<file path="config.mk">
export PLATFORM = asap7
export DESIGN_NAME = fft_result_streamer
export DESIGN_NICKNAME = d
export VERILOG_FILES = /design/src/rtl/fft_result_streamer.sv
export SDC_FILE = /design/constraint.sdc
export NUM_CORES = 1
export LEC_CHECK = 0
export ABC_AREA = 1
export BUFFER_PORTS_ARGS = -buffer_cell BUFx2_ASAP7_75t_R
export CAP_MARGIN = 20
export CELL_PAD_IN_SITES_DETAIL_PLACEMENT = 0
export CELL_PAD_IN_SITES_GLOBAL_PLACEMENT = 1
export CORE_MARGIN = 1
export CORE_UTILIZATION = 40
export CORNER = TC
export CTS_CLUSTER_DIAMETER = 50
export DETAILED_ROUTE_END_ITERATION = 16
export GPL_ROUTABILITY_DRIVEN = 0
export HOLD_SLACK_MARGIN = 3.0
export PLACE_DENSITY = 0.69
export SLEW_MARGIN = 20
export SYNTH_ARGS = -nofsm -noshare
export SYNTH_HDL_FRONTEND = slang
export SYNTH_SLANG_ARGS = --single-unit
</file>
<file path="constraint.sdc">
# times in ps, capacitances in fF
create_clock -name clk -period 3360 [get_ports clk]
set_input_delay 168 -clock clk [delete_from_list [all_inputs] [get_ports clk]]
set_output_delay 168 -clock clk [all_outputs]
set_load 5 [all_outputs]
</file>
<file path="src/rtl/fft_result_streamer.sv">
// Snapshots the FFT core's parallel bins after its pipeline latency and streams
// them one bin per valid/ready transfer, with optional bit-reversed reads and scaling.
module fft_result_streamer #(
   parameter int DATA_W      = 16,
   parameter int N           = 16,
   parameter int LATENCY     = 4,
   parameter int BIT_REVERSE = 0,
   parameter int SHIFT       = 0
) (
   input  logic                   clk,
   input  logic                   rst,
   input  logic                   start,
   input  logic [N*DATA_W-1:0]    in_re,
   input  logic [N*DATA_W-1:0]    in_im,
   output logic                   out_valid,
   input  logic                   out_ready,
   output logic [DATA_W-1:0]      out_re,
   output logic [DATA_W-1:0]      out_im,
   output logic [$clog2(N)-1:0]   out_index,
   output logic                   out_last,
   output logic                   busy,
   output logic                   overrun
);

   localparam int IW = $clog2(N);
   localparam int CW = 4;
   localparam logic [IW-1:0] LAST_IDX  = IW'(N - 1);
   localparam logic [CW-1:0] CNT_START = CW'(LATENCY - 1);

   typedef enum logic [1:0] {IDLE, WAIT, STREAM} state_t;

   state_t                   state, state_n;
   logic [CW-1:0]            cnt, cnt_n;
   logic [IW-1:0]            idx, idx_n;
   logic                     capture;
   logic                     drop;
   logic                     xfer;
   logic                     final_xfer;
   logic signed [DATA_W-1:0] buf_re [N];
   logic signed [DATA_W-1:0] buf_im [N];
   logic [IW-1:0]            slot;
   logic signed [DATA_W-1:0] sel_re, sel_im;

   function automatic logic [IW-1:0] bitrev(input logic [IW-1:0] v);
      logic [IW-1:0] r;
      r = '0;
      for (int i = 0; i < IW; i++) r[i] = v[IW-1-i];
      return r;
   endfunction

   assign xfer       = (state == STREAM) && out_ready;
   assign final_xfer = xfer && (idx == LAST_IDX);

   always_comb begin
      state_n = state;
      cnt_n   = cnt;
      idx_n   = idx;
      capture = 1'b0;
      drop    = 1'b0;
      case (state)
         IDLE: begin
            if (start) begin
               state_n = WAIT;
               cnt_n   = CNT_START;
            end
         end
         WAIT: begin
            drop = start;
            if (cnt == '0) begin
               capture = 1'b1;
               idx_n   = '0;
               state_n = STREAM;
            end else begin
               cnt_n = cnt - CW'(1);
            end
         end
         STREAM: begin
            if (xfer) idx_n = idx + IW'(1);
            // A start coinciding with the last transfer chains the next frame.
            if (final_xfer) begin
               if (start) begin
                  state_n = WAIT;
                  cnt_n   = CNT_START;
               end else begin
                  state_n = IDLE;
               end
            end else begin
               drop = start;
            end
         end
         default: state_n = IDLE;
      endcase
   end

   always_ff @(posedge clk or posedge rst) begin
      if (rst) begin
         state   <= IDLE;
         cnt     <= '0;
         idx     <= '0;
         overrun <= 1'b0;
         for (int k = 0; k < N; k++) begin
            buf_re[k] <= '0;
            buf_im[k] <= '0;
         end
      end else begin
         state   <= state_n;
         cnt     <= cnt_n;
         idx     <= idx_n;
         overrun <= drop;
         if (capture) begin
            for (int k = 0; k < N; k++) begin
               buf_re[k] <= in_re[k*DATA_W +: DATA_W];
               buf_im[k] <= in_im[k*DATA_W +: DATA_W];
            end
         end
      end
   end

   // out_index stays natural; only the buffer read slot is permuted.
   assign slot      = (BIT_REVERSE != 0) ? bitrev(idx) : idx;
   assign sel_re    = buf_re[slot];
   assign sel_im    = buf_im[slot];
   assign out_re    = sel_re >>> SHIFT;
   assign out_im    = sel_im >>> SHIFT;
   assign out_valid = (state == STREAM);
   assign out_index = idx;
   assign out_last  = out_valid && (idx == LAST_IDX);
   assign busy      = (state != IDLE);

endmodule
</file>
Word level (Yosys, flattened, before mapping):

Index checks and enable logic that the tools add are counted.

* add/sub/neg operators: 2
* multiply operators: 0
* divide/modulo/power cells: 0
* order comparisons: 1
* equal/unequal tests: 8
* shifts and indexed selects: 0
* muxes and demuxes: 22
* bitwise gates (word level): 1
* reduce and logical (&&, ||, !) cells: 11

Operators by type and width (number)
* binary-select mux 16 bit (select 4 bit): 2
* 2-to-1 mux 16 bit: 4
* 2-to-1 mux 4 bit: 5
* case mux 4 bit (3 select lines): 1
* AND reduction 3 bit: 3
* case mux 4 bit (2 select lines): 1
* 2-to-1 mux 2 bit: 3
* != test 2 bit, second input constant: 3
* case mux 2 bit (3 select lines): 1
* greater-or-equal comparator 5 bit, second input constant: 1
* inverter 4 -> 5 bit: 1
* adder 4 x 1 -> 4 bit, second input constant: 1
* == test 4 bit, second input constant: 1
* zero test 4 bit: 1
* 2-to-1 mux 1 bit: 4
* != test 2 x 1 -> 1 bit, second input constant: 2
* nonzero test 2 bit: 2
* subtractor 4 x 1 -> 4 bit, second input constant: 1
* logical AND 1 bit: 3
* nonzero test 3 bit: 1
* == test 2 x 1 -> 1 bit, second input constant: 1
* == test 2 bit, second input constant: 1
* zero test 2 bit: 1
* case mux 1 bit (2 select lines): 1

* bits in registers: 523
* latch bits: 0
* RAM bits: 0
* ROM bits: 0
* output and inout port bits: 40
* memories kept: 0

Longest topological paths before layout:

Gate-level depths: netlist (run 1).

* depth in word-level cells: 5
* mapped depth: 9
* gate-level depth less buffers: 7

Worst setup path after synthesis (run 1):

No wires, ideal clock.

* path kind: reg-to-output
* start: register idx[0] (netlist: out_index[0])
* end: output out_im[10]
* data arrival time: 243.8 ps
* required time: 3192.0 ps
* setup slack: 2948.2 ps
* cell stages (with the launch flop): 10
* buffers on the path: 3
* path through: DFFASRHQNx1 > BUFx3 > INVx2 > BUFx3 > BUFx3 > NOR2x1 > OAI21x1 > AOI21x1 > OAI21x1 > NAND2x1

* longest elaborated chain between the ends: 4

RTL lines
* from (decl): line 34 `logic [IW-1:0] idx, idx_n;`
* from (signal assigned): line 108 `idx <= idx_n;`
* inverter 4 -> 5 bit (not written as such): line 122 `assign sel_im = buf_im[slot];`
* binary-select mux 16 bit (select 4 bit): line 122
* 2-to-1 mux 16 bit (not written as such) (2 in series): line 122
* to (decl): line 18 `output logic [DATA_W-1:0] out_im,`

Every way passes these cells. The select of a mux whose other input is x is not followed.

Final worst setup path (run 1):

* start: register idx[1] (netlist: out_index[1])
* end: output out_im[1]

Same word-level chain as after synthesis.

==> run summary, run 1 <==
Slew HR: 0.0530
WL/cell: 2.77 microns
Die Area: 1210 sq um
Initial DRC Count: 553
Rows: 121
Worst Path Max Fanout: 80
PD cells: 1920 nW/um^2
TritonCTS clock tree: built
Max-Cap Viols: 0
Slew @ Worst Pin: 303 ps
Max Clk Rate: 1190 MHz
Worst-path clk slew: 18 ps
CTS buffer count: 31
YS warnings: 1
Seq/Total Area, Yosys: 0.461
root buffer cell: BUFx8
Final min period: 844 ps
Critical Path Start Type: flop
Yosys cell types: 22
TritonCTS Sinks: 523
die width: 34.8 microns
post-DP HPWL: 8240 microns
crit end category: output pin
total number of H-tree levels: 1
Synth Register Bits: 523
Reg power frac: 0.427
Routed Antenna Nets: 0
CTS Hold Bufs: 0
drt drc: 0
Skew-Pair Late Insertion Delay: 107 ps
core area: 1070 sq um
Max Transition Viols Final: 0
Crit Path Category: flop to output pin
WP data required: 3192 ps
status: finished, final reports clean
cell count after synthesis: 2829
largest net degree at the start of global routing: 145
utilization after layout: 0.470
n_diodes: 0
post-CTS sizing: 0
clock share of power: 0.145
Critical Path, Cell by Cell: BUFx10 -> BUFx3 -> AOI21x1 -> NAND2x1 -> AOI21x1 -> OAI21x1 -> NAND2x1 -> BUFx2
Routed WL: 11300 microns
Initial Utilization: 0.402
GRT Util Overall: 0.111
Sw Ratio: 0.424
Logic pwr share: 0.428
Slowest-stage cell, CP: DFFASRHQNx1
setup violators final: 0
Mapped Area: 430 sq um
synthesized area per cell: 0.152 sq um
IO Count: 556
CP peak stage delay: 133 ps
switching power: 409 uW
leakage power: 0.337 uW
synthesis-to-finish area growth: 16.8%
clk_skew: 11.2 ps
# port buffers: 555
first-pass GRT wire length: 16700 microns
Detailed Routing Iterations Pass 1: 4
post-CTS setup buffers: 0
Worst EP arrival: 676 ps
final hold violation count: 0
sum of negative setup slack: 0 ps
number of global-route vias before repair: 26281
Internal: 556 uW
Longest Clk Path Bufs: 3
fin nets: 4277
fin crit share: 0.251
die span in y: 34.8 microns
HP Class: flop to flop
VDD IR max: 0.000840 V
hold_ws: 56.4 ps
detailed-route via count: 28879
GRT overflow: 0
share of layout cells above drive strength 1: 0.178
vias per inst: 7.06
RSZ-0062 raised after global routing: no
==> flip-flops by register name, indices dropped and copies added, names as in the netlist <==
name and flops:
buf_im 256, buf_re 256, state 2, cnt 4
overrun 1, out_index 4
==> placed cells by master (no fill, tap or decap), types with 4 or more instances in the layout <==
cell,instances
NAND2x1,809
OAI21x1,710
BUFx2,563
DFFASRHQNx1,523
TIEHIx1,523
AOI21x1,263
NOR2x1,262
BUFx16f,30
BUFx3,16
BUFx6f,14
INVx1,12
BUFx24,9
BUFx8,8
INVx3,7
BUFx10,6
AO21x1,5
OA21x2,4
INVx4,4
==> critical path: cells and delay by family (launching register included) <==
family	cells	cell delay, ps
flops	1	133
compound gates	3	74
simple gates	2	36
buf+inv	3	223
==> final cells by class <==
type,instances,area [sq um]
clock buffer,47,11.6
clock inverter,10,0.831
fill,5842,567
inverter,18,1.02
multi-input combinational,2065,209
sequential,523,198
tap,303,8.84
tie,523,22.9
timing repair buffer,599,49.1
==> cells in the mapped netlist <==
cell type,count,area share
BUFx6f,44,0.015
NOR2x1,262,0.053
NOR2x2,2,0.00068
BUFx4,8,0.0019
DFFASRHQNx1,523,0.46
AND3x1,4,0.00081
NOR3x1,1,0.00037
BUFx12f,2,0.0012
NAND2x2,1,0.00034
NAND2x1,809,0.16
TIEHIx1,1,0.00010
AO21x1,5,0.0010
OA21x2,4,0.00095
BUFx2,87,0.015
OA211x2,1,0.00027
AND2x2,3,0.00061
BUFx5,8,0.0022
OAI21x1,710,0.19
BUFx3,73,0.015
AOI21x1,263,0.071
INVx2,3,0.00041
INVx1,15,0.0015
==> logic make-up (layout without fill, tap and decap cells) <==
| family | after synthesis | in the layout | synth area share |
|---|---|---|---|
| compound gates | 983 | 983 | 0.266 |
| buf+inv | 240 | 674 | 0.0518 |
| flops | 523 | 523 | 0.461 |
| other cells | 1 | 523 | 0.000102 |
| simple gates | 1082 | 1082 | 0.221 |
==> routing by layer <==
layer / routed length (microns) / global-route usage / up-vias / part of all wire
M2: 4140 / 0.254 / 16467 / 0.37
M4: 1010 / 0.0315 / 342 / 0.090
M6: 0 / 0 / 0 / 0
M5: 467 / 0.0271 / 2 / 0.041
M3: 5690 / 0.231 / 1470 / 0.50
M1: - / - / 10598 / -
M7: 0 / 0 / - / 0
==> power groups by stage <==
| stage | clock [uW] | combinational, uW | sequential [uW] |
|---|---|---|---|
| after CTS | 142 | 408 | 413 |
| after floorplan | 0 | 350 | 413 |
| after global routing | 147 | 436 | 419 |
| final | 140 | 413 | 412 |
| after detailed placement | 0 | 408 | 418 |
| after global placement | 0 | 405 | 417 |
==> worst paths after layout <==
path                              start          end  slack [ps]  cells after the start
setup / recovery           out_index[1]    out_im[1]        2516                      8
hold / removal              buf_re[146]  buf_re[146]          56                      1
setup reg to reg               state[1]  buf_im[117]        2612                      9
hold reg to reg             buf_re[146]  buf_re[146]          56                      1
max in group asynchronous           rst  buf_im[192]        2997                      4
min in group asynchronous           rst  buf_re[105]          80                      2
==> per-stage QoR <==
step | total power (uW) | std cells | area, sq um | setup slack (ps)
after floorplan | 763 | 3351 | 453 | 1731
after global placement | 822 | 4020 | 485 | 2594
after detailed placement | 826 | 4020 | 485 | 2603
after CTS | 963 | 4077 | 497 | 2531
after global routing | 1000 | 4088 | 502 | 2495
final | 965 | 4088 | 502 | 2516
Power figures use the tool's default switching activity.
==> run 2: changes to the inputs <==
--- a/config.mk
+++ b/config.mk
@@ -5,7 +5,7 @@
 export SDC_FILE = /design/constraint.sdc
 export NUM_CORES = 1
 export LEC_CHECK = 0
-export ABC_AREA = 1
+export ABC_AREA = 0
 export BUFFER_PORTS_ARGS = -buffer_cell BUFx2_ASAP7_75t_R
 export CAP_MARGIN = 20
 export CELL_PAD_IN_SITES_DETAIL_PLACEMENT = 0
@@ -17,7 +17,7 @@
 export DETAILED_ROUTE_END_ITERATION = 16
 export GPL_ROUTABILITY_DRIVEN = 0
 export HOLD_SLACK_MARGIN = 3.0
-export PLACE_DENSITY = 0.69
+export PLACE_DENSITY = 0.72
 export SLEW_MARGIN = 20
 export SYNTH_ARGS = -nofsm -noshare
 export SYNTH_HDL_FRONTEND = slang
==> constraint.sdc (replaced) <==
# times in ps, capacitances in fF
create_clock -name clk -period 680 [get_ports clk]
set_input_delay 34 -clock clk [delete_from_list [all_inputs] [get_ports clk]]
set_output_delay 34 -clock clk [all_outputs]
set_load 5 [all_outputs]
==> run summary, run 2 <==
Reg-to-Reg End: buf_re[183]
die width: 33.2 microns (-4.4%)
Die Area: 1110 sq um (-8.7%)
Synth area leader: DFFASRHQNx1
Seq/Total Area, Yosys: 0.508 (+0.0465)
Worst Path Max Fanout: 79 (-1.3%)
GRT Util Overall: 0.133 (+0.0219)
Max-Cap Viols: 0 (unchanged)
Routed WL: 13400 microns (+18%)
YS warnings: 1 (unchanged)
commonest cells in the netlist: NAND2x1, DFFASRHQNx1, OA21x2
Multi-input gate area: 173 sq um (-17%)
Post-Place Cells: 3707 (-7.8%)
drt drc: 0 (unchanged)
internal reg-to-reg setup slack: 200 ps (-2413 ps)
crit end category: output pin
Final min period: 599 ps
worst r2r path cells: 5 (-4)
top flop regs: buf_im (256), buf_re (256)
WL/cell: 2.46 microns (-11%)
Hold EP: buf_im[160]
HP Class: input port to flop
Yosys cell types: 29 (+32%)
IO Count: 556 (unchanged)
Routed Antenna Nets: 0 (unchanged)
root buffer cell: BUFx8
detailed-route via count: 36679 (+27%)
most common cell in the netlist: NAND2x1
fillers: 4847 (-17%)
Critical Path Start Type: flop
post-CTS setup buffers: 0 (unchanged)
Skew-Pair Late Insertion Delay: 105 ps (-3 ps)
TritonCTS clock tree: built
failing checks: negative hold slack
Post-synth ARST share: 1.00 (unchanged)
Reg area: 198 sq um (unchanged)
Slew @ Worst Pin: 304 ps (+1.33 ps)
Slew HR: 0.0488 (-0.00417)
Worst-path clk slew: 21 ps (+3 ps)
cell count after synthesis: 2525 (-11%)
final hold violation count: 1 (+1)
hold depth: 5 (+4)
worst hold start: in_im[80]
Synth Flop Type: DFFASRHQNx1
clk_skew: 12.3 ps (+1.08 ps)
final cell count without fillers: 5430 (+33%)
VDD IR max: 0.00499 V (+490%)
sum of negative setup slack: 0 ps (unchanged)
number of global-route vias before repair: 29567 (+13%)
worst r2r src: state[0]
Detailed Routing Iterations Pass 1: 5 (+1)
Power Total: 5980 uW (+520%)
Mapped Area: 390 sq um (-9.2%)
commonest non-fill, non-tap cell in the layout: BUFx2
largest net degree at the start of global routing: 214 (+48%)
WP data required: 646 ps (-2546 ps)
Slowest-stage cell, CP: DFFASRHQNx1
utilization after layout: 0.604 (+0.135)
GRT overflow: 0 (unchanged)
Max Clk Rate: 1670 MHz
Longest Clk Path Bufs: 3 (unchanged)
synth top area cells: DFFASRHQNx1, NAND2x1, OA21x2, BUFx2, OA211x2
Critical Path, Cell by Cell: BUFx10 -> BUFx24 -> BUFx24 -> OR2x2 -> OA211x2 -> AOI211x1 -> OA33x2 -> BUFx2
synthesized area per cell: 0.155 sq um (+1.8%)
vias per inst: 6.75 (-4.4%)
most used cell, CP: BUFx24
Synth top area share: 0.508 (+0.0465)
PD cells: 10200 nW/um^2 (+430%)
Synth Register Bits: 523 (unchanged)
share of layout cells above drive strength 1: 0.614 (+0.436)
Initial Utilization: 0.403 (+0.000811)
Initial DRC Count: 838 (+52%)
first-pass GRT wire length: 18200 microns (+8.9%)
die span in y: 33.2 microns (-4.4%)
Rows: 115 (-5.0%)
# port buffers: 555 (unchanged)
Crit path max-delay family: buffers and inverters
hold_ws: -0.783 ps (-57.2 ps)
Buf/Inv on CP: 4 (+1)
most frequent cells in the layout: BUFx2, NAND2x1, DFFASRHQNx1, TIEHIx1, OA21x2
CP peak stage delay: 75 ps (-58 ps)
fin nets: 5634 (+32%)
total number of H-tree levels: 1 (unchanged)
TritonCTS Sinks: 523 (unchanged)
post-DP HPWL: 8930 microns (+8.4%)
Worst EP arrival: 565 ps (-110 ps)
leakage power: 0.426 uW (+26%)
synthesis-to-finish area growth: 50.0%
setup violators final: 0 (unchanged)
n_diodes: 0 (unchanged)
Crit Path Category: flop to output pin
CTS buffer count: 31 (unchanged)
fin crit share: 0.882
core area: 969 sq um (-9.3%)
status: finished with violations
Max Transition Viols Final: 0 (unchanged)
RSZ-0062 raised after global routing: no
==> run 2: area by class of cell <==
class,count,share of cell area
multi-input cells,1740,0.296
flip-flops and latches,523,0.339
clock inverters,10,0.00179
clock buffers,47,0.0199
repair buffers,2253,0.286
well taps,288,0.0143
tie cells,523,0.0391
inverters,46,0.00381
==> run 2: power breakdown <==
group	switching [uW]	internal (uW)
combinational	1380	1860
clock	340	361
sequential	393	1640
==> run 2: worst min-delay path, stage by stage <==
cell	delay (ps)
BUFx2	15
BUFx2	17
BUFx2	18
OA21x2	22
BUFx2	17
==> run 2: cell families after synthesis <==
group                  count (synthesis)  synth area share
other                                  1          0.000112
buffers and inverters                261            0.0486
DFF                                  523             0.508
and+or+nand+nor                      862             0.193
AOI/OAI and AO/OA                    878             0.250
==> run 2: worst max-delay path by stage <==
stage	from	end	slack (ps)	cells past startpoint
floorplan	rst	buf_im[0]	168	1
finish	out_index[0]	out_im[1]	81	8
global placement	out_index[0]	out_re[13]	219	7
CTS	out_index[0]	out_re[13]	106	7
global route	out_index[0]	out_im[1]	78	8
detailed placement	out_index[0]	out_re[14]	220	7
==> run 2: per-stage QoR <==
step	setup slack [ps]	instance area, sq um
2_1_floorplan	168	413
3_3_place_gp	219	450
3_5_place_dp	220	450
4_1_cts	106	518
5_1_grt	78.2	586
6_report	80.6	586
==> run 2: metal layers <==
layer | GRT usage | routed length (microns) | up-vias
M1 | - | - | 13257
M2 | 0.284 | 4180 | 20241
M3 | 0.288 | 7110 | 2718
M4 | 0.0397 | 1500 | 457
M5 | 0.0358 | 565 | 6
M6 | 0 | 2 | 0
M7 | 0 | 0 | -
==> run 2: timing repair <==
item | 4_1_cts | 5_1_grt
gates resized for setup | 0 | 0
hold buffers | 755 | 906
hold endpoints to repair | 629 | 519
==> run 3: changes to the inputs <==
--- a/config.mk
+++ b/config.mk
@@ -10,14 +10,13 @@
 export CAP_MARGIN = 20
 export CELL_PAD_IN_SITES_DETAIL_PLACEMENT = 0
 export CELL_PAD_IN_SITES_GLOBAL_PLACEMENT = 1
-export CORE_MARGIN = 1
-export CORE_UTILIZATION = 40
+export CORE_UTILIZATION = 42
 export CORNER = TC
 export CTS_CLUSTER_DIAMETER = 50
 export DETAILED_ROUTE_END_ITERATION = 16
 export GPL_ROUTABILITY_DRIVEN = 0
 export HOLD_SLACK_MARGIN = 3.0
-export PLACE_DENSITY = 0.72
+export PLACE_DENSITY = 0.75
 export SLEW_MARGIN = 20
 export SYNTH_ARGS = -nofsm -noshare
 export SYNTH_HDL_FRONTEND = slang
==> run summary, run 3 (synthesized netlist as in run 2, its figures left out) <==
Final min period: 650 ps (+50.4 ps)
Multi-input gate area: 173 sq um (unchanged)
root buffer cell: BUFx8
die span in y: 32.5 microns (-2.3%)
TritonCTS Sinks: 523 (unchanged)
WL/cell: 2.42 microns (-1.8%)
Worst-path clk slew: 18 ps (-3 ps)
Max Clk Rate: 1540 MHz (-7.8%)
most used cell, CP: BUFx24
sum of negative setup slack: 0 ps (unchanged)
Initial Utilization: 0.424 (+0.0211)
failing checks: negative hold slack, max-slew violations
n_diodes: 0 (unchanged)
fin nets: 5622 (-0.21%)
CP peak stage delay: 80 ps (+6 ps)
post-DP HPWL: 8530 microns (-4.5%)
commonest non-fill, non-tap cell in the layout: BUFx2
core area: 921 sq um (-5.0%)
Slew @ Worst Pin: 460 ps (+156 ps)
WP data required: 646 ps (about the same)
fillers: 4639 (-4.3%)
Worst Setup SP: out_index[0]
post-CTS sizing: 0 (unchanged)
die width: 32.5 microns (-2.3%)
Routed Antenna Nets: 0 (unchanged)
post-CTS setup buffers: 0 (unchanged)
Routed WL: 13100 microns (-2.1%)
clk_skew: 11.6 ps (-0.749 ps)
Die Area: 1060 sq um (-4.5%)
number of global-route vias before repair: 29830 (+0.89%)
final hold violation count: 3 (+2)
Skew-Pair Late Insertion Delay: 105 ps (about the same)
drt drc: 0 (unchanged)
Max-Cap Viols: 0 (unchanged)
Reg area: 198 sq um (unchanged)
Longest Clk Path Bufs: 3 (unchanged)
GRT Util Overall: 0.134 (+0.00154)
Slowest-stage cell, CP: DFFASRHQNx1
largest net degree at the start of global routing: 206 (-3.7%)
first-pass GRT wire length: 17800 microns (-1.9%)
worst r2r src: state[0]
CTS buffer count: 31 (unchanged)
CTS Hold Bufs: 753 (-0.26%)
most frequent cells in the layout: BUFx2, NAND2x1, DFFASRHQNx1, TIEHIx1, OA21x2
PD cells: 10200 nW/um^2 (+0.22%)
top flop regs: buf_im (256), buf_re (256)
Crit Path Category: flop to output pin
Detailed Routing Iterations Pass 1: 4 (-1)
HP Class: input port to flop
RSZ-0062 raised after global routing: no
share of layout cells above drive strength 1: 0.613 (-0.000978)
fin crit share: 0.956 (+0.0741)
GRT overflow: 0 (unchanged)
Worst Path Max Fanout: 92 (+16%)
hold_ws: -0.388 ps (+0.395 ps)
status: finished with violations
Max Transition Viols Final: 177 (+177)
VDD IR max: 0.00409 V (-18%)
# port buffers: 555 (unchanged)
Rows: 112 (-2.6%)
Critical Path Start Type: flop
setup violators final: 0 (unchanged)
TritonCTS clock tree: built
Slew HR: -0.438 (-0.487)
crit end category: output pin
worst hold start: in_re[177]
synthesis-to-finish area growth: 49.7%
detailed-route via count: 36631 (-0.13%)
Critical Path, Cell by Cell: BUFx10 -> BUFx24 -> BUFx24 -> OR2x2 -> OA211x2 -> AOI211x1 -> OA33x2 -> BUFx2
total number of H-tree levels: 1 (unchanged)
Worst EP arrival: 616 ps (+50 ps)
vias per inst: 6.77 (+0.24%)
IO Count: 556 (unchanged)
Initial DRC Count: 964 (+15%)
leakage power: 0.426 uW (about the same)
==> run 3: cell types whose count changed in the layout (fill, tap and decap cells not counted), moves of 2 or more <==
cell,before,now
BUFx6f,16,9
BUFx2,2223,2212
BUFx24,3,6
BUFx3,11,13
==> run 3: power by group <==
| group | switching (uW) | total [uW] | internal (uW) |
|---|---|---|---|
| Sequential | 385 | 2020 | 1640 |
| Clock | 341 | 708 | 366 |
| Combinational | 1370 | 3250 | 1880 |
==> run 3: routing by layer <==
metal,wire length (microns),global-route usage,vias to the layer above
M7,16,0.00115,-
M6,4,0.0000581,6
M5,585,0.0350,8
M3,6910,0.291,2786
M2,4060,0.284,20142
M1,-,-,13232
M4,1490,0.0442,457
==> run 3: final timing paths <==
kind / endpoint / slack (ps) / depth (start not counted)
worst min register to register: cnt[3] / 59 / 1
worst max register to register: buf_re[14] / 162 / 6
worst min-delay path: buf_re[65] / -0.4 / 5
min in group asynchronous: buf_re[200] / 8 / 6
max in group asynchronous: buf_im[221] / 470 / 7
worst max-delay path: out_re[15] / 30 / 8
==> run 3: through the flow <==
step	cells	util	cell area (sq um)	total power (uW)	setup slack [ps]
after floorplan	3047	-	413	4150	168
after global placement	3695	0.488	449	4490	246
after detailed placement	3695	0.488	449	4500	245
after CTS	4504	0.561	517	5540	132
after global routing	5410	0.635	584	6150	33.7
final	5410	0.635	584	5980	30.2
==> run 3: layout make-up <==
class,count,area share
flip-flops and latches,523,0.339
multi-input cells,1740,0.297
repair buffers,2241,0.286
tie cells,523,0.0391
clock buffers,44,0.0199
well taps,281,0.0140
inverters,46,0.00382
clock inverters,12,0.00182
==> run 3: critical path, delay by kind of cell, from the launching register on <==
family / cells / cell delay, ps
flip-flops: 1 / 80
buffers and inverters: 4 / 160
AND/OR/NAND/NOR: 1 / 57
AO/OA/AOI/OAI: 3 / 90
